`src/rtl/mp3_pkg.sv`:
```
// Shared definitions for the VS1003 command (SCI) path: opcodes, register
// addresses, controller state encoding and the frame builder.
package mp3_pkg;

    localparam logic [7:0] SCI_WRITE  = 8'h02;
    localparam logic [7:0] SCI_READ   = 8'h03;

    localparam logic [3:0] SCI_MODE   = 4'h0;
    localparam logic [3:0] SCI_CLOCKF = 4'h3;
    localparam logic [3:0] SCI_VOL    = 4'hB;

    // Index of the runtime volume frame in the write table
    localparam logic [1:0] IDX_VOL_RUNTIME = 2'd3;

    typedef enum logic [2:0] {
        ST_HOLD_RST,
        ST_WAIT_BOOT,
        ST_LOAD,
        ST_CS_SETUP,
        ST_SHIFT,
        ST_CS_HOLD,
        ST_GAP,
        ST_READY
    } sci_state_t;

    // Builds a 32-bit SCI write frame: opcode, 8-bit address, 16-bit data
    function automatic logic [31:0] make_write_frame(input logic [3:0]  addr,
                                                     input logic [15:0] data);
        return {SCI_WRITE, 4'h0, addr, data};
    endfunction

endpackage

```
`src/rtl/spi_shift32.sv`:
```
// Tick-driven 32-bit MSB-first SPI mode-0 shifter. Load and start are only
// acted on when i_tick is high; SCLK idles low and every bit takes two ticks
// (rise, then fall with the next bit shifted out). Chip select is left to the
// caller so the shifter can be shared by other command ports.
module spi_shift32 (
    input  logic        i_clk,
    input  logic        i_rst,
    input  logic        i_tick,
    input  logic        i_load,
    input  logic [31:0] i_data,
    input  logic        i_start,
    output logic        o_sclk,
    output logic        o_si,
    output logic        o_done
);

    logic [31:0] r_shift;
    logic [4:0]  r_bit_cnt;
    logic        r_sclk;
    logic        r_active;

    // Done marks the tick that produces the 32nd falling edge
    assign o_done = i_tick & r_active & r_sclk & (r_bit_cnt == 5'd31);
    assign o_sclk = r_sclk;
    assign o_si   = r_shift[31];

    // Shift register, SCLK phase and bit counter
    // NOTE: clocked state uses non-blocking assignments so every register samples pre-edge values.
    always_ff @(posedge i_clk or posedge i_rst) begin
        if (i_rst) begin
            r_shift   <= '0;
            r_bit_cnt <= '0;
            r_sclk    <= 1'b0;
            r_active  <= 1'b0;
        end else if (i_tick) begin
            if (r_active) begin
                if (!r_sclk) begin
                    r_sclk <= 1'b1;
                end else begin
                    r_sclk <= 1'b0;
                    if (r_bit_cnt == 5'd31) begin
                        r_active <= 1'b0;
                    end else begin
                        r_shift   <= {r_shift[30:0], 1'b0};
                        r_bit_cnt <= r_bit_cnt + 5'd1;
                    end
                end
            end else if (i_start) begin
                r_active  <= 1'b1;
                r_sclk    <= 1'b1;
                r_bit_cnt <= '0;
            end else if (i_load) begin
                r_shift <= i_data;
            end
        end
    end

endmodule

```
`src/rtl/mp3_sci_config.sv`:
```
// VS1003 bring-up controller: holds XRESET_n, waits for DREQ, writes MODE,
// CLOCKF and VOL over SCI, then services runtime volume-change requests.
module mp3_sci_config
    import mp3_pkg::*;
#(
    parameter int          CLK_DIV     = 50,
    parameter int          RST_CYCLES  = 100000,
    parameter logic [15:0] MODE_VAL    = 16'h0804,
    parameter logic [15:0] CLOCKF_VAL  = 16'h9800,
    parameter logic [15:0] VOL_DEFAULT = 16'h2020
) (
    input  logic        CLK,
    input  logic        RESET,
    input  logic        DREQ,
    input  logic        VOL_REQ,
    input  logic [15:0] VOL_VALUE,
    output logic        SCI_SCLK,
    output logic        SCI_SI,
    output logic        SCI_CS_n,
    output logic        XRESET_n,
    output logic        CONFIG_DONE,
    output logic        BUSY
);

    sci_state_t  r_state;
    sci_state_t  w_state_nxt;
    logic [31:0] r_div_cnt;
    logic [31:0] r_rst_cnt;
    logic        r_dreq_meta;
    logic        r_dreq_sync;
    logic [1:0]  r_idx;
    logic [1:0]  r_gap_cnt;
    logic        r_cs_n;
    logic        r_config_done;
    logic [15:0] r_vol_reg;
    logic        r_pending_vol;
    logic        w_tick;
    logic        w_load;
    logic        w_start;
    logic        w_shift_done;
    logic [31:0] w_frame;

    assign w_tick      = (r_div_cnt == 32'(CLK_DIV - 1));
    assign SCI_CS_n    = r_cs_n;
    assign XRESET_n    = (r_state != ST_HOLD_RST);
    assign CONFIG_DONE = r_config_done;
    assign BUSY        = (r_state != ST_READY);

    // SCLK half-period tick generator
    always_ff @(posedge CLK or posedge RESET) begin
        if (RESET) r_div_cnt <= '0;
        else       r_div_cnt <= w_tick ? '0 : r_div_cnt + 32'd1;
    end

    // Two-flop synchroniser for the asynchronous DREQ pin
    always_ff @(posedge CLK or posedge RESET) begin
        if (RESET) begin
            r_dreq_meta <= 1'b0;
            r_dreq_sync <= 1'b0;
        end else begin
            r_dreq_meta <= DREQ;
            r_dreq_sync <= r_dreq_meta;
        end
    end

    // Controller state register
    always_ff @(posedge CLK or posedge RESET) begin
        if (RESET) r_state <= ST_HOLD_RST;
        else       r_state <= w_state_nxt;
    end

    // Next-state logic and shifter handshakes
    // NOTE: every always_comb output gets a default first so no path can infer a latch.
    always_comb begin
        w_state_nxt = r_state;
        w_load      = 1'b0;
        w_start     = 1'b0;
        case (r_state)
            ST_HOLD_RST:  if (r_rst_cnt == 32'(RST_CYCLES - 1)) w_state_nxt = ST_WAIT_BOOT;
            ST_WAIT_BOOT: if (r_dreq_sync) w_state_nxt = ST_LOAD;
            ST_LOAD: begin
                if (w_tick) begin
                    w_load      = 1'b1;
                    w_state_nxt = ST_CS_SETUP;
                end
            end
            ST_CS_SETUP: begin
                if (w_tick) begin
                    w_start     = 1'b1;
                    w_state_nxt = ST_SHIFT;
                end
            end
            ST_SHIFT:     if (w_shift_done) w_state_nxt = ST_CS_HOLD;
            ST_CS_HOLD:   if (w_tick) w_state_nxt = ST_GAP;
            ST_GAP: begin
                if (r_gap_cnt == 2'd2 && r_dreq_sync)
                    w_state_nxt = (r_idx < 2'd2) ? ST_LOAD : ST_READY;
            end
            ST_READY:     if (r_pending_vol && r_dreq_sync) w_state_nxt = ST_LOAD;
            default:      w_state_nxt = ST_HOLD_RST;
        endcase
    end

    // Write-table lookup for the frame about to be loaded
    always_comb begin
        w_frame = make_write_frame(SCI_VOL, r_vol_reg);
        case (r_idx)
            2'd0:    w_frame = make_write_frame(SCI_MODE, MODE_VAL);
            2'd1:    w_frame = make_write_frame(SCI_CLOCKF, CLOCKF_VAL);
            2'd2:    w_frame = make_write_frame(SCI_VOL, VOL_DEFAULT);
            default: w_frame = make_write_frame(SCI_VOL, r_vol_reg);
        endcase
    end

    // Sequencing counters, chip select and the sticky done flag
    always_ff @(posedge CLK or posedge RESET) begin
        if (RESET) begin
            r_rst_cnt     <= '0;
            r_idx         <= '0;
            r_gap_cnt     <= '0;
            r_cs_n        <= 1'b1;
            r_config_done <= 1'b0;
        end else begin
            if (r_state == ST_HOLD_RST) r_rst_cnt <= r_rst_cnt + 32'd1;

            if (r_state != ST_GAP)                   r_gap_cnt <= '0;
            else if (w_tick && r_gap_cnt != 2'd2)    r_gap_cnt <= r_gap_cnt + 2'd1;

            if (r_state == ST_GAP && w_state_nxt == ST_LOAD)   r_idx <= r_idx + 2'd1;
            if (r_state == ST_READY && w_state_nxt == ST_LOAD) r_idx <= IDX_VOL_RUNTIME;

            // CS is low from the load tick through the hold tick
            r_cs_n <= !(w_state_nxt inside {ST_CS_SETUP, ST_SHIFT, ST_CS_HOLD});

            if (w_state_nxt == ST_READY) r_config_done <= 1'b1;
        end
    end

    // Volume request capture; a new request in the load cycle wins over the clear
    always_ff @(posedge CLK or posedge RESET) begin
        if (RESET) begin
            r_vol_reg     <= '0;
            r_pending_vol <= 1'b0;
        end else if (VOL_REQ) begin
            r_vol_reg     <= VOL_VALUE;
            r_pending_vol <= 1'b1;
        end else if (w_load && r_idx == IDX_VOL_RUNTIME) begin
            r_pending_vol <= 1'b0;
        end
    end

    spi_shift32 u_shift (
        .i_clk   (CLK),
        .i_rst   (RESET),
        .i_tick  (w_tick),
        .i_load  (w_load),
        .i_data  (w_frame),
        .i_start (w_start),
        .o_sclk  (SCI_SCLK),
        .o_si    (SCI_SI),
        .o_done  (w_shift_done)
    );

endmodule

```
`config.mk`:
```
export PLATFORM = ihp-sg13g2
export DESIGN_NAME = mp3_sci_config
export DESIGN_NICKNAME = d
export VERILOG_FILES = /design/src/rtl/mp3_pkg.sv /design/src/rtl/spi_shift32.sv /design/src/rtl/mp3_sci_config.sv
export SDC_FILE = /design/constraint.sdc
export NUM_CORES = 1
export LEC_CHECK = 0
export ABC_AREA = 1
export BUFFER_PORTS_ARGS = -buffer_cell sg13g2_buf_2
export CORE_MARGIN = 24
export CORE_UTILIZATION = 40
export CTS_CLUSTER_DIAMETER = 100
export DETAILED_ROUTE_END_ITERATION = 8
export GPL_TIMING_DRIVEN = 0
export PLACE_DENSITY_LB_ADDON = 0.25
export SYNTH_ARGS = -nofsm -noshare
export SYNTH_HDL_FRONTEND = slang
export SYNTH_SLANG_ARGS = --single-unit
```
`constraint.sdc`:
```
create_clock -name CLK -period 3.35 [get_ports CLK]
set_input_delay 0.335 -clock CLK [delete_from_list [all_inputs] [get_ports CLK]]
set_output_delay 0.335 -clock CLK [all_outputs]
set_load 0.03 [all_outputs]
```
Yosys cells after proc, flatten, opt, wreduce, memory -nomap -nowiden
Index checks and enable logic that the tools add are counted.
{"block": "op_classes", "add_sub_neg": 5, "n_lt_le_gt_ge": 1, "n_eq_ne": 25, "mux": 37, "bitwise_logic": 3, "n_reduce_logical": 19}
{"cell": "two-way mux 32 bit", "n": 6}
{"cell": "adder 32 x 1 -> 32 bit, second input constant", "n": 2}
{"cell": "one-hot mux 20 bit (3 select lines)", "n": 1}
{"cell": "== test 32 x 17 -> 1 bit, second input constant", "n": 1}
{"cell": "== test 32 x 6 -> 1 bit, second input constant", "n": 1}
{"cell": "two-way mux 3 bit", "n": 9}
{"cell": "one-hot mux 3 bit (8 select lines)", "n": 1}
{"cell": "== test 3 bit, second input constant", "n": 7}
{"cell": "two-way mux 5 bit", "n": 4}
{"cell": "== test 3 x 2 -> 1 bit, second input constant", "n": 4}
{"cell": "two-way mux 1 bit", "n": 12}
{"cell": "nonzero test 2 bit", "n": 5}
{"cell": "two-way mux 2 bit", "n": 4}
{"cell": "== test 2 bit, second input constant", "n": 3}
{"cell": "logical AND 1 bit", "n": 6}
{"cell": "!= test 2 bit, second input constant", "n": 3}
{"cell": "!= test 3 bit, second input constant", "n": 2}
{"cell": "nonzero test 3 bit", "n": 2}
{"cell": "adder 5 x 1 -> 5 bit, second input constant", "n": 1}
{"cell": "== test 5 bit, second input constant", "n": 1}
{"cell": "AND reduction 5 bit", "n": 1}
{"cell": "adder 2 x 1 -> 2 bit, second input constant", "n": 2}
{"cell": "AND reduction 4 bit", "n": 1}
{"cell": "AND 1 bit", "n": 3}
{"cell": "8 further kinds", "n": 8}
{"block": "totals", "register_bits": 131, "input_bits": 20, "out_inout_bits": 6}

Depth between registers and ports, before layout
Gate-level depths: netlist (run 1).
{"block": "logic_depth", "depth_word": 10, "ltp_mapped": 13}

Hierarchy
From an unflattened synthesis (run 1), not the netlist that was laid out.
{"block": "unflattened", "cells_unflattened": 710, "area_unflattened_um2": 11969.5}
{"module": "mp3_sci_config", "instances": 1, "cells_per_inst": 474, "area_each_um2": 7870.8, "seq_area_each_um2": 4507.0}
{"module": "spi_shift32", "instances": 1, "cells_per_inst": 236, "area_each_um2": 4098.7, "seq_area_each_um2": 1910.6}

Least setup slack after synthesis (run 1)
No wires, ideal clock.
{"block": "synth_path", "path_kind": "register to register", "start": "register r_div_cnt[0]", "end": "register r_div_cnt[24]", "setup_ns": 0.123, "arrival_ns": 2.053, "t_required_ns": 3.227, "slack_ns": 1.175, "stages_incl_launch_ff": 13, "synth_period_minus_slack_ns": 2.175, "cell_sequence": "dfrbpq_1 > nand2_2 > nor3_2 > nand4_1 > nor3_2 > nand4_1 > nor3_2 > nand4_1 > nor3_2 > nand3_1 > nor2_2 > nand2_1 > xnor2_1"}
{"block": "synth_via", "elab_chain_len": 2, "word_cells_on_any_way": 3, "classes_between": "add/sub: 1; eq/ne: 1; mux: 1"}
{"item": "start: declaration", "line_no": "mp3_sci_config.sv:27", "rtl": "logic [31:0] r_div_cnt;"}
{"item": "start signal: assignment", "line_no": "mp3_sci_config.sv:52", "rtl": "else r_div_cnt <= w_tick ? '0 : r_div_cnt + 32'd1;"}
{"item": "adder 32 x 1 -> 32 bit or == test 32 x 6 -> 1 bit (tied branches)", "line_no": "mp3_sci_config.sv:52, mp3_sci_config.sv:43"}
{"item": "two-way mux 32 bit *", "line_no": "mp3_sci_config.sv:52"}
Mark *: on every way between the ends. The rest lies on a longest branch, timed or not.
A chain may end at the register's enable or synchronous reset.

Worst setup path after layout (run 1)
{"block": "layout_path", "start": "register r_div_cnt[0]", "end": "register r_div_cnt[31]"}
Same word-level chain as after synthesis.

==> run_results.csv, run 1 <==
group,metric,value,unit
synthesis,ys_ff_latch,131,
cells_and_area,finalNetCount,756,
floorplan,num_io_pins,26,
timing,max_freq,374,MHz
timing,timing.slew.headroom,79.6,%
global_routing,groute.usage.overall,5.45,%
global_routing,wire_length_of_the_first_global_routing_pass,29300,um
timing,timing.final.ws_setup,0.673,ns
clock_network,ctsHtreeMaxLevel,5,
synthesis,syn-num-nets,640,
synthesis,netlist-cell-type-count,26,
synthesis,post_synth.cell_area_avg,17.5,sq um
synthesis,synth_largest_type_area_fraction,59.2,%
placed_design,routabilityCongestion,0.488,
worst_setup_path,criticalPathCategory,"register to register",
global_routing,antenna_found_initial,0,
timing,slew_violations,0,
floorplan,initial_utilization,41.5,%
clock_network,numCtsBuffers,49,
routing,detailroute.wirelength.metal3,8020,um
flow_run,drv.max_cap_violation_count,0,
routing,first_pass_iters,4,
global_routing,first_global_vias,4793,
timing,setup_repair_after_global_routing_missed_its_margin,"no",
cells_and_area,final_layout_fill_cell_count,1486,
floorplan,num_rows,42,
floorplan,die_area,45200,sq um
cells_and_area,post_route_cells_drive_above_1_share,11.3,%
routing,via_count,4502,
clock_network,clk_latency,0.37,ns
placed_design,dp_hpwl,12900,um
worst_setup_path,worstSetupEndpointType,"register",
clock_network,tritoncts,"built",
routing,wl_per_cell,23.9,um
power,leakagePower,912,nW
synthesis,syn_inst,620,
routing,antenna_violating_nets_post_route,0,
synthesis,synth_commonest_cells,"sg13g2_dfrbpq_1, sg13g2_nand2_1, sg13g2_inv_1, sg13g2_o21ai_1, sg13g2_nor2_1",
synthesis,yosys_warnings,1,
placed_design,pre_cts_ws,0.655,ns
global_routing,globalRoute.totalOverflow,0,
timing,fanout_violations,1,
outcome,outcome,"complete, but fails checks",
worst_setup_path,worstPathArrival,2.91,ns
timing,fin_skew,0.0119,ns
min_path,hold_class,"input port to register",
worst_setup_path,worst-endpoint-required,3.59,ns
power,power_density,323,nW/um^2
worst_setup_path,critical_path_peak_fanout,6,
synthesis,post-synth-top-count-cell,"sg13g2_dfrbpq_1",
outcome,violations,"max-fanout violations",
timing,finalHoldViolCount,0,
routing,drt_wl_total,17600,um
cells_and_area,finalInstanceArea,12900,sq um
routing,detailedRoute.firstIterationViolations,188,
routing,wl_metal4,190,um
placed_design,placed_area,11400,sq um
clock_network,cts_buffer_depth,3,
timing,worst_pin_slew,0.511,ns
power,vdd_ir_drop_max,9.46,mV
placed_design,number_of_buffers_added_on_ports,24,
floorplan,die-width,213,um
power,total_power,4.17,mW
cells_and_area,flow.area_growth_from_synthesis,18.8,%
clock_network,cts_hold_buf,0,
floorplan,well_tap_count,0,
routing,drcViolationCount,0,
clock_network,postCtsSetupRepairBufs,0,
global_routing,maximum_number_of_pins_on_one_net_before_global_route_repair,17,
synthesis,synth_top_cells_by_area,"sg13g2_dfrbpq_1, sg13g2_nand2_1, sg13g2_o21ai_1",
worst_setup_path,worst_setup_path_start_kind,"register",
floorplan,area_inside_the_core_boundary,26100,sq um
timing,finalCriticalPeriod,2.68,ns
timing,timing.final.setup_violations,0,
worst_setup_path,reg2reg_slack,0.67,ns
synthesis,post_synth_design_cell_area,10800,sq um
synthesis,synth.yosys.seq_area_share,59.2,%
timing,post-route-period-util,79.9,%
cells_and_area,reg.largest.list,"r_div_cnt x32, r_rst_cnt x32, u_shift.r_shift x32",
clock_network,post_cts_resized,0,
routing,ratio_of_routed_vias_to_standard_cells,6.11,
clock_network,clock_input_transition_at_the_sequential_cells_of_the_worst_setup_and_hold_paths,0.02,ns
floorplan,dieHeight,213,um
synthesis,synth_largest_area_cell,"sg13g2_dfrbpq_1",
routing,detail_route.wirelength.metal2,9360,um
clock_network,cts-root-buf,"sg13g2_buf_8",
clock_network,cts_sinks,131,
cells_and_area,antenna-diode-count,0,
synthesis,yosys_most_used_dff,"sg13g2_dfrbpq_1",
-- layer usage --
| layer | global-route usage (%) | vias to the layer above | part of all wire (%) |
|---|---|---|---|
| Metal4 | 0.0194 | 2 | 1.1 |
| Metal3 | 9.19 | 54 | 46 |
| Metal2 | 13.0 | 2049 | 53 |
| Metal5 | 0 | - | 0.040 |
| Metal1 | - | 2397 | - |
-- cells by family after synthesis --
logic type | count (synthesis) | share of synthesized area (%)
simple gates | 248 | 19.4
buf+inv | 89 | 5.12
mux | 10 | 1.67
compound gates | 94 | 8.23
flops | 131 | 59.2
xor+xnor | 48 | 6.42
-- per-stage QoR --
step / hold WS (ns) / TNS, ns / util (%) / cells
global placement: 0.184 / -37.55 / 42.3 / 644
global route: 0.0394 / 0 / 49.3 / 737
detailed placement: 0.184 / 0 / 43.5 / 685
CTS: 0.0534 / 0 / 49.3 / 737
finish: 0.0640 / 0 / 49.3 / 737
floorplan: 0.184 / 0 / - / 620
-- area by class of cell --
class                   instances  area [sq um]  area share (%)
multi-input cells             400          3880            30.1
inverters                      68           370            2.87
flip-flops and latches        131          6420            49.8
clock buffers                  49          1500            11.7
plain buffers                  21           185            1.44
clock inverters                 3          16.3           0.127
repair buffers                 65           515            4.00
-- path summary, 6_finish.rpt --
path / start / endpoint / cells past startpoint
max: r_div_cnt[0] / r_div_cnt[31] / 13
min: DREQ / r_dreq_meta / 1
max reg2reg: r_div_cnt[0] / r_div_cnt[31] / 13
min reg2reg: r_dreq_meta / r_dreq_sync / 0
max in group asynchronous: RESET / r_idx[0] / 6
min in group asynchronous: RESET / u_shift.r_shift[9] / 4
-- cells in the final DEF, fill, tap and decap left out, drive strengths merged --
| master | instances |
|---|---|
| buf | 135 |
| dfrbpq | 131 |
| nand2 | 95 |
| inv | 71 |
| o21ai | 53 |
| nor2 | 49 |
| xnor2 | 33 |
| nand3 | 27 |
| a21oi | 25 |
| nor3 | 24 |
| nand4 | 16 |
| xor2 | 15 |
| nor4 | 14 |
| a22oi | 11 |
| nor2b | 10 |
| mux2 | 10 |
| nand2b | 6 |
| and2 | 4 |
| a21o | 4 |
| nand3b | 2 |
| a221oi | 1 |
| and3 | 1 |
-- critical path: stages (launching register included) --
cell	delay (ns)
sg13g2_dfrbpq_1	0.22
sg13g2_nand2_2	0.09
sg13g2_nor3_2	0.13
sg13g2_nand4_1	0.25
sg13g2_nor3_2	0.24
sg13g2_nand4_1	0.27
sg13g2_nor3_2	0.21
sg13g2_nand4_1	0.26
sg13g2_nor3_2	0.19
sg13g2_nand3_1	0.26
sg13g2_nor2_2	0.20
sg13g2_nand3_1	0.12
sg13g2_nand2_1	0.06
sg13g2_nand2_1	0.05
-- power by group --
group,switching [mW],internal (mW)
clock,0.569,1.41
sequential,0.00556,2.13
combinational,0.0325,0.0192
No activity file was read; power rests on OpenSTA's default activity.
==> inputs of run 2 (changes only) <==
ABC_AREA = 0   (was 1)
clock period = 2.5 ns   (was 3.35 ns; I/O delays follow)
==> run 2 against run 1 <==
  * The run still ends with max-fanout violations unresolved
  * Clock-buffer cell count is the same
  * Hold slack better by 0.0018 ns
  * Critical path depth decreased by 5
  * Total power up 34%
  * Routed wire length decreased by 0.69%
  * Sequential cell count is the same
  * Via count shrank 4.4%
  * Clock skew increased by 0.011 ns
  * Clock power grew 33%
  * Critical endpoint is now u_shift.r_shift[3]
  * Highest routed layer is now Metal4
==> run_results.csv, run 2 <==
group,metric,value,unit
synthesis,synth.yosys.seq_area_share,57.7,%
global_routing,wire_length_of_the_first_global_routing_pass,28700,um
cells_and_area,flow.area_growth_from_synthesis,18.6,%
timing,fin_tns_setup,0,ns
power,vdd_ir_drop_max,6.06,mV
floorplan,area_inside_the_core_boundary,27100,sq um
routing,drt_wl_total,17500,um
cells_and_area,layout.cells.most_common,"sg13g2_dfrbpq_1",
min_path,hold_class,"input port to register",
floorplan,well_tap_count,0,
cells_and_area,utilization_after_layout,48.7,%
timing,fanout_violations,1,
flow_run,drv.max_cap_violation_count,0,
timing,finalCriticalPeriod,1.87,ns
floorplan,num_io_pins,26,
synthesis,post_synth.cell_area_avg,19.6,sq um
worst_setup_path,criticalPathCategory,"register to register",
synthesis,post_synth_design_cell_area,11100,sq um
cells_and_area,antenna-diode-count,0,
power,power_density,422,nW/um^2
worst_setup_path,worst-endpoint-required,2.75,ns
cells_and_area,flip_flop_and_latch_area,6420,sq um
floorplan,initial_utilization,41.1,%
clock_network,cts_sinks,131,
synthesis,netlist-cell-type-count,32,
synthesis,yosys_warnings,1,
synthesis,syn_inst,568,
global_routing,globalRoute.totalOverflow,0,
clock_network,clock_input_transition_at_the_sequential_cells_of_the_worst_setup_and_hold_paths,0.02,ns
worst_setup_path,critPathLaunch,"r_div_cnt[12]",
floorplan,die-width,215,um
power,intPower,4.77,mW
global_routing,grt_use_metal2,13.3,%
power,power.combinational.fraction,1.2,%
global_routing,grt_metal3_use,8.41,%
clock_network,cts_buffer_depth,3,
worst_setup_path,reg2reg_depth,8,
synthesis,synth_largest_area_cell,"sg13g2_dfrbpq_1",
synthesis,ys_ff_latch,131,
routing,drcViolationCount,0,
global_routing,maximum_number_of_pins_on_one_net_before_global_route_repair,17,
worst_setup_path,capture_point_of_the_worst_reg_to_reg_path,"u_shift.r_shift[3]",
synthesis,synth_top_cells_by_area,"sg13g2_dfrbpq_1, sg13g2_xnor2_1, sg13g2_mux2_1",
global_routing,grtUsagemetal4,0.0193,%
cells_and_area,area_of_the_multi_input_gates,4120,sq um
worst_setup_path,worst_flop_to_flop_path_startpoint,"r_div_cnt[12]",
timing,finalHoldViolCount,0,
worst_setup_path,critical_path_peak_fanout,8,
clock_network,cts_hold_buf,1,
power,switchingPower,0.797,mW
routing,antenna_violating_nets_post_route,0,
clock_network,clk_latency,0.38,ns
cells_and_area,final_layout_fill_cell_count,1519,
routing,first_pass_iters,5,
power,power.sequential.fraction,51.3,%
clock_network,ctsHtreeMaxLevel,5,
cells_and_area,post_route_cells_drive_above_1_share,14.1,%
timing,hold_slack,0.0658,ns
clock_network,post_cts_resized,0,
clock_network,numCtsBuffers,49,
floorplan,num_rows,43,
power,total_power,5.57,mW
worst_setup_path,worst_setup_path_start_kind,"register",
placed_design,routabilityCongestion,0.460,
synthesis,synth_largest_type_area_fraction,57.7,%
global_routing,first_global_vias,4576,
synthesis,syn-num-nets,588,
routing,via_count,4302,
timing,timing.slew.headroom,89.0,%
timing,worst_pin_slew,0.275,ns
placed_design,number_of_buffers_added_on_ports,24,
outcome,violations,"max-fanout violations",
worst_setup_path,worstPathArrival,2.12,ns
clock_network,cts-root-buf,"sg13g2_buf_8",
timing,setup_repair_after_global_routing_missed_its_margin,"no",
clock_network,tritoncts,"built",
cells_and_area,finalNetCount,707,
worst_setup_path,worstSetupEndpointType,"register",
timing,timing.final.setup_violations,0,
timing,fin_skew,0.0225,ns
placed_design,dp_hpwl,12700,um
floorplan,dieHeight,215,um
power,leakagePower,959,nW
outcome,outcome,"complete, but fails checks",
routing,wl_metal4,153,um
timing,max_freq,534,MHz
routing,ratio_of_routed_vias_to_standard_cells,6.25,
routing,detailroute.wirelength.metal3,7480,um
global_routing,top_usage_layer,"Metal2",
timing,post-route-period-util,74.9,%
global_routing,antenna_found_initial,0,
synthesis,post-synth-top-count-cell,"sg13g2_dfrbpq_1",
synthesis,synth_commonest_cells,"sg13g2_dfrbpq_1, sg13g2_xnor2_1, sg13g2_inv_1, sg13g2_mux2_1, sg13g2_nand4_1",
timing,slew_violations,0,
routing,detail_route.wirelength.metal2,9830,um
cells_and_area,reg.largest.list,"r_div_cnt x32, r_rst_cnt x32, u_shift.r_shift x32",
routing,detailedRoute.firstIterationViolations,138,
cells_and_area,leading_cell_types_in_the_layout_fill_and_taps_excluded,"sg13g2_dfrbpq_1, sg13g2_buf_1, sg13g2_xnor2_1",
worst_setup_path,worstSetupEndpoint,"u_shift.r_shift[3]",
floorplan,die_area,46100,sq um
clock_network,postCtsSetupRepairBufs,0,
global_routing,groute.usage.overall,5.30,%
worst_setup_path,reg2reg_slack,0.63,ns
power,proportion_of_power_drawn_by_the_clock_network,47.5,%
routing,wl_per_cell,25.4,um
synthesis,yosys_most_used_dff,"sg13g2_dfrbpq_1",
power,p_sw_share,14.3,%
## run 2: cell types whose count changed in the layout (fill, tap and decap cells not counted), moves of 10 or more
cell | previous run | this run
sg13g2_a21oi_1 | 25 | 14
sg13g2_and2_1 | 4 | 14
sg13g2_and4_1 | 0 | 10
sg13g2_buf_2 | 24 | 35
sg13g2_inv_1 | 71 | 43
sg13g2_mux2_1 | 10 | 37
sg13g2_nand2_1 | 94 | 34
sg13g2_nand4_1 | 16 | 35
sg13g2_nor2_1 | 48 | 16
sg13g2_o21ai_1 | 53 | 34
sg13g2_xnor2_1 | 33 | 50
## run 2: worst min-delay path by stage
stage	from	end	slack (ns)	cells after the start
2_1_floorplan	r_dreq_meta	r_dreq_sync	0.18	0
3_3_place_gp	r_dreq_meta	r_dreq_sync	0.19	0
3_5_place_dp	r_dreq_meta	r_dreq_sync	0.19	0
4_1_cts	VOL_VALUE[5]	r_vol_reg[5]	0.04	2
5_1_grt	VOL_VALUE[10]	r_vol_reg[10]	0.006	2
6_report	VOL_VALUE[5]	r_vol_reg[5]	0.07	2
## run 2: area by class of cell
type	count	share of cell area (%)
Multi-Input combinational cell	359	31.3
Clock inverter	3	0.124
Inverter	41	1.71
Timing Repair Buffer	68	4.14
Clock buffer	49	11.4
Buffer	37	2.72
Sequential cell	131	48.7
## run 2: logic make-up after synthesis
kind of cell,after synthesis,synth area share (%)
buffers and inverters,78,5.24
AO/OA/AOI/OAI,63,5.44
AND/OR/NAND/NOR,194,17.1
XOR/XNOR,65,8.48
flip-flops,131,57.7
multiplexers,37,6.04
## run 2: metal layers
layer	part of all wire, %	up-vias
Metal5	0	-
Metal4	0.88	0
Metal3	43	42
Metal2	56	1953
Metal1	-	2307
## run 2: power by group through the flow
stage	combinational (mW)	sequential, mW	clock [mW]
final	0.0669	2.86	2.65
after CTS	0.0686	2.86	2.67
after floorplan	0.0391	2.88	0
after global routing	0.0737	2.86	2.79
after detailed placement	0.0676	2.88	0
after global placement	0.0565	2.89	0
## run 2: worst max-delay path: stages (launching register included)
cell and delay, ns:
sg13g2_dfrbpq_1 0.22, sg13g2_nor4_1 0.22, sg13g2_nand4_1 0.28, sg13g2_or3_1 0.20, sg13g2_buf_4 0.09, sg13g2_nor2_2 0.17, sg13g2_buf_8 0.13, sg13g2_buf_1 0.21
sg13g2_mux2_1 0.21
## run 2: through the flow
stage          setup slack (ns)  instances  instance area [sq um]
2_1_floorplan             0.896        568                  11100
3_3_place_gp              0.419        592                  11300
3_5_place_dp              0.635        635                  11700
4_1_cts                   0.596        688                  13200
5_1_grt                   0.451        688                  13200
6_report                  0.628        688                  13200
==> inputs of run 3 (changes only) <==
clock period = 1.6 ns   (was 2.5 ns; I/O delays follow)
==> run 3 against run 2 <==
  * The run still ends with max-fanout violations unresolved
  * Combinational power rose by 91%
  * Core utilization grew 2.2 points
  * Die area did not move
  * Sequential power is 56% higher
  * Clock skew grew 0.00089 ns
  * Total power rose by 57%
  * Sequential cell count is the same
==> run_results.csv, run 3 (synthesized netlist as in run 2, its figures left out) <==
group,metric,value,unit
worst_setup_path,critical_path_peak_fanout,8,
timing,slew_violations,0,
routing,drt_wl_total,18000,um
timing,finalCriticalPeriod,1.54,ns
worst_setup_path,max_stage_delay,0.21,ns
worst_setup_path,worstSetupEndpointType,"register",
global_routing,antenna_found_initial,0,
worst_setup_path,path_cells,"buf_4 > nor4_2 > nand4_1 > or3_1 > buf_8 > nor2_2 > buf_8 > buf_8 > mux2_1",
floorplan,die-width,215,um
cells_and_area,flow.area_growth_from_synthesis,23.9,%
timing,setup_repair_after_global_routing_missed_its_margin,"yes",
cells_and_area,finalNetCount,744,
worst_setup_path,capture_point_of_the_worst_reg_to_reg_path,"u_shift.r_shift[8]",
timing,timing.slew.headroom,88.9,%
placed_design,dpl.cell_count,635,
placed_design,number_of_buffers_added_on_ports,24,
global_routing,maximum_number_of_pins_on_one_net_before_global_route_repair,17,
timing,timing.final.setup_violations,0,
power,total_power,8.73,mW
placed_design,routabilityCongestion,0.460,
global_routing,groute.usage.overall,5.37,%
power,leakagePower,937,nW
routing,ratio_of_routed_vias_to_standard_cells,6.11,
timing,max_freq,649,MHz
outcome,violations,"max-fanout violations",
clock_network,cts_sinks,131,
power,vdd_ir_drop_max,7.47,mV
timing,fanout_violations,1,
min_path,hp-start,"VOL_REQ",
power,power_density,634,nW/um^2
floorplan,initial_utilization,41.1,%
clock_network,ctsHtreeMaxLevel,5,
worst_setup_path,reg2reg_slack,0.06,ns
routing,via_count,4428,
cells_and_area,final_layout_fill_cell_count,1466,
flow_run,drv.max_cap_violation_count,0,
clock_network,clock_input_transition_at_the_sequential_cells_of_the_worst_setup_and_hold_paths,0.02,ns
worst_setup_path,worst-endpoint-required,1.85,ns
timing,fin_skew,0.0234,ns
timing,fin_tns_setup,0,ns
worst_setup_path,reg2reg_depth,9,
cells_and_area,flip_flop_and_latch_area,6430,sq um
worst_setup_path,worst_flop_to_flop_path_startpoint,"r_div_cnt[17]",
floorplan,well_tap_count,0,
worst_setup_path,worstPathArrival,1.79,ns
min_path,hold_class,"input port to register",
routing,first_pass_iters,4,
floorplan,die_area,46100,sq um
clock_network,numCtsBuffers,49,
worst_setup_path,critPathLaunch,"r_div_cnt[17]",
floorplan,dieHeight,215,um
worst_setup_path,worst_setup_path_start_kind,"register",
outcome,outcome,"complete, but fails checks",
placed_design,dp_hpwl,12700,um
floorplan,num_io_pins,26,
global_routing,globalRoute.totalOverflow,0,
worst_setup_path,path_common_cell,"sg13g2_buf_8",
cells_and_area,antenna-diode-count,0,
routing,detailedRoute.firstIterationViolations,167,
routing,wl_per_cell,24.8,um
global_routing,wire_length_of_the_first_global_routing_pass,29200,um
cells_and_area,instances_no_fill,725,
cells_and_area,leading_cell_types_in_the_layout_fill_and_taps_excluded,"sg13g2_dfrbpq_1, sg13g2_buf_1, sg13g2_xnor2_1",
global_routing,first_global_vias,4683,
cells_and_area,area_of_the_multi_input_gates,4190,sq um
timing,post-route-period-util,96.3,%
cells_and_area,layout.cells.most_common,"sg13g2_dfrbpq_1",
worst_setup_path,max_stage_delay_cell_worst_path,"sg13g2_nand4_1",
timing,finalHoldViolCount,0,
floorplan,area_inside_the_core_boundary,27100,sq um
clock_network,tritoncts,"built",
worst_setup_path,worstSetupEndpoint,"u_shift.r_shift[8]",
clock_network,cts-root-buf,"sg13g2_buf_8",
routing,drcViolationCount,0,
worst_setup_path,criticalPathCategory,"register to register",
cells_and_area,reg.largest.list,"r_div_cnt x32, r_rst_cnt x32, u_shift.r_shift x32",
routing,antenna_violating_nets_post_route,0,
clock_network,clk_latency,0.38,ns
timing,worst_pin_slew,0.278,ns
clock_network,cts_buffer_depth,3,
floorplan,num_rows,43,
cells_and_area,post_route_cells_drive_above_1_share,16.8,%
[run 3: metrics by stage]
| step | setup slack [ns] | utilization [%] | hold slack [ns] | cell area, sq um |
|---|---|---|---|---|
| final | 0.0585 | 50.9 | 0.157 | 13800 |
| after global routing | -0.0377 | 50.9 | 0.112 | 13800 |
| after CTS | 0.0157 | 50.1 | 0.156 | 13600 |
| after detailed placement | -0.265 | 43.0 | 0.194 | 11700 |
| after global placement | -0.391 | 41.9 | 0.186 | 11300 |
| after floorplan | 0.0864 | - | 0.184 | 11100 |
[run 3: worst min-delay path by stage]
stage               slack [ns]             to  cells past startpoint
floorplan                 0.18    r_dreq_sync                      0
global placement          0.19    r_dreq_sync                      0
detailed placement        0.19    r_dreq_sync                      0
CTS                       0.16  r_vol_reg[13]                      2
global route              0.11  r_vol_reg[15]                      2
finish                    0.16  r_vol_reg[15]                      2
[run 3: worst max-delay path, delay by kind of cell (launching register included)]
family,cells,cell delay [ns]
AND/OR/NAND/NOR,4,0.72
multiplexers,1,0.16
flip-flops,1,0.16
buffers and inverters,4,0.37
[run 3: layout make-up]
class | count | area share (%)
repair buffers | 106 | 7.65
plain buffers | 36 | 2.62
clock inverters | 3 | 0.118
clock buffers | 49 | 10.9
inverters | 41 | 1.63
multi-input cells | 359 | 30.4
flip-flops and latches | 131 | 46.6
[run 3: report_power, final]
part,internal (mW),switching [mW]
combinational,0.0664,0.0620
clock,2.96,1.17
sequential,4.45,0.0155
total,7.48,1.25
[run 3: routing by layer]
layer	GRT usage [%]	up-vias	wire length, um
Metal1	-	2383	-
Metal2	13.6	1990	10200
Metal3	8.46	55	7450
Metal4	0.0193	0	294
Metal5	0	-	0
[run 3: repair_timing]
item | in CTS | in global routing
setup buffers | 10 | 14
hold endpoints to repair | 17 | 0
setup endpoints to repair | 42 | 54
pin swaps | 5 | 10
cloned | 0 | 0
hold buffers | 17 | 0
gates resized for setup | 7 | 26
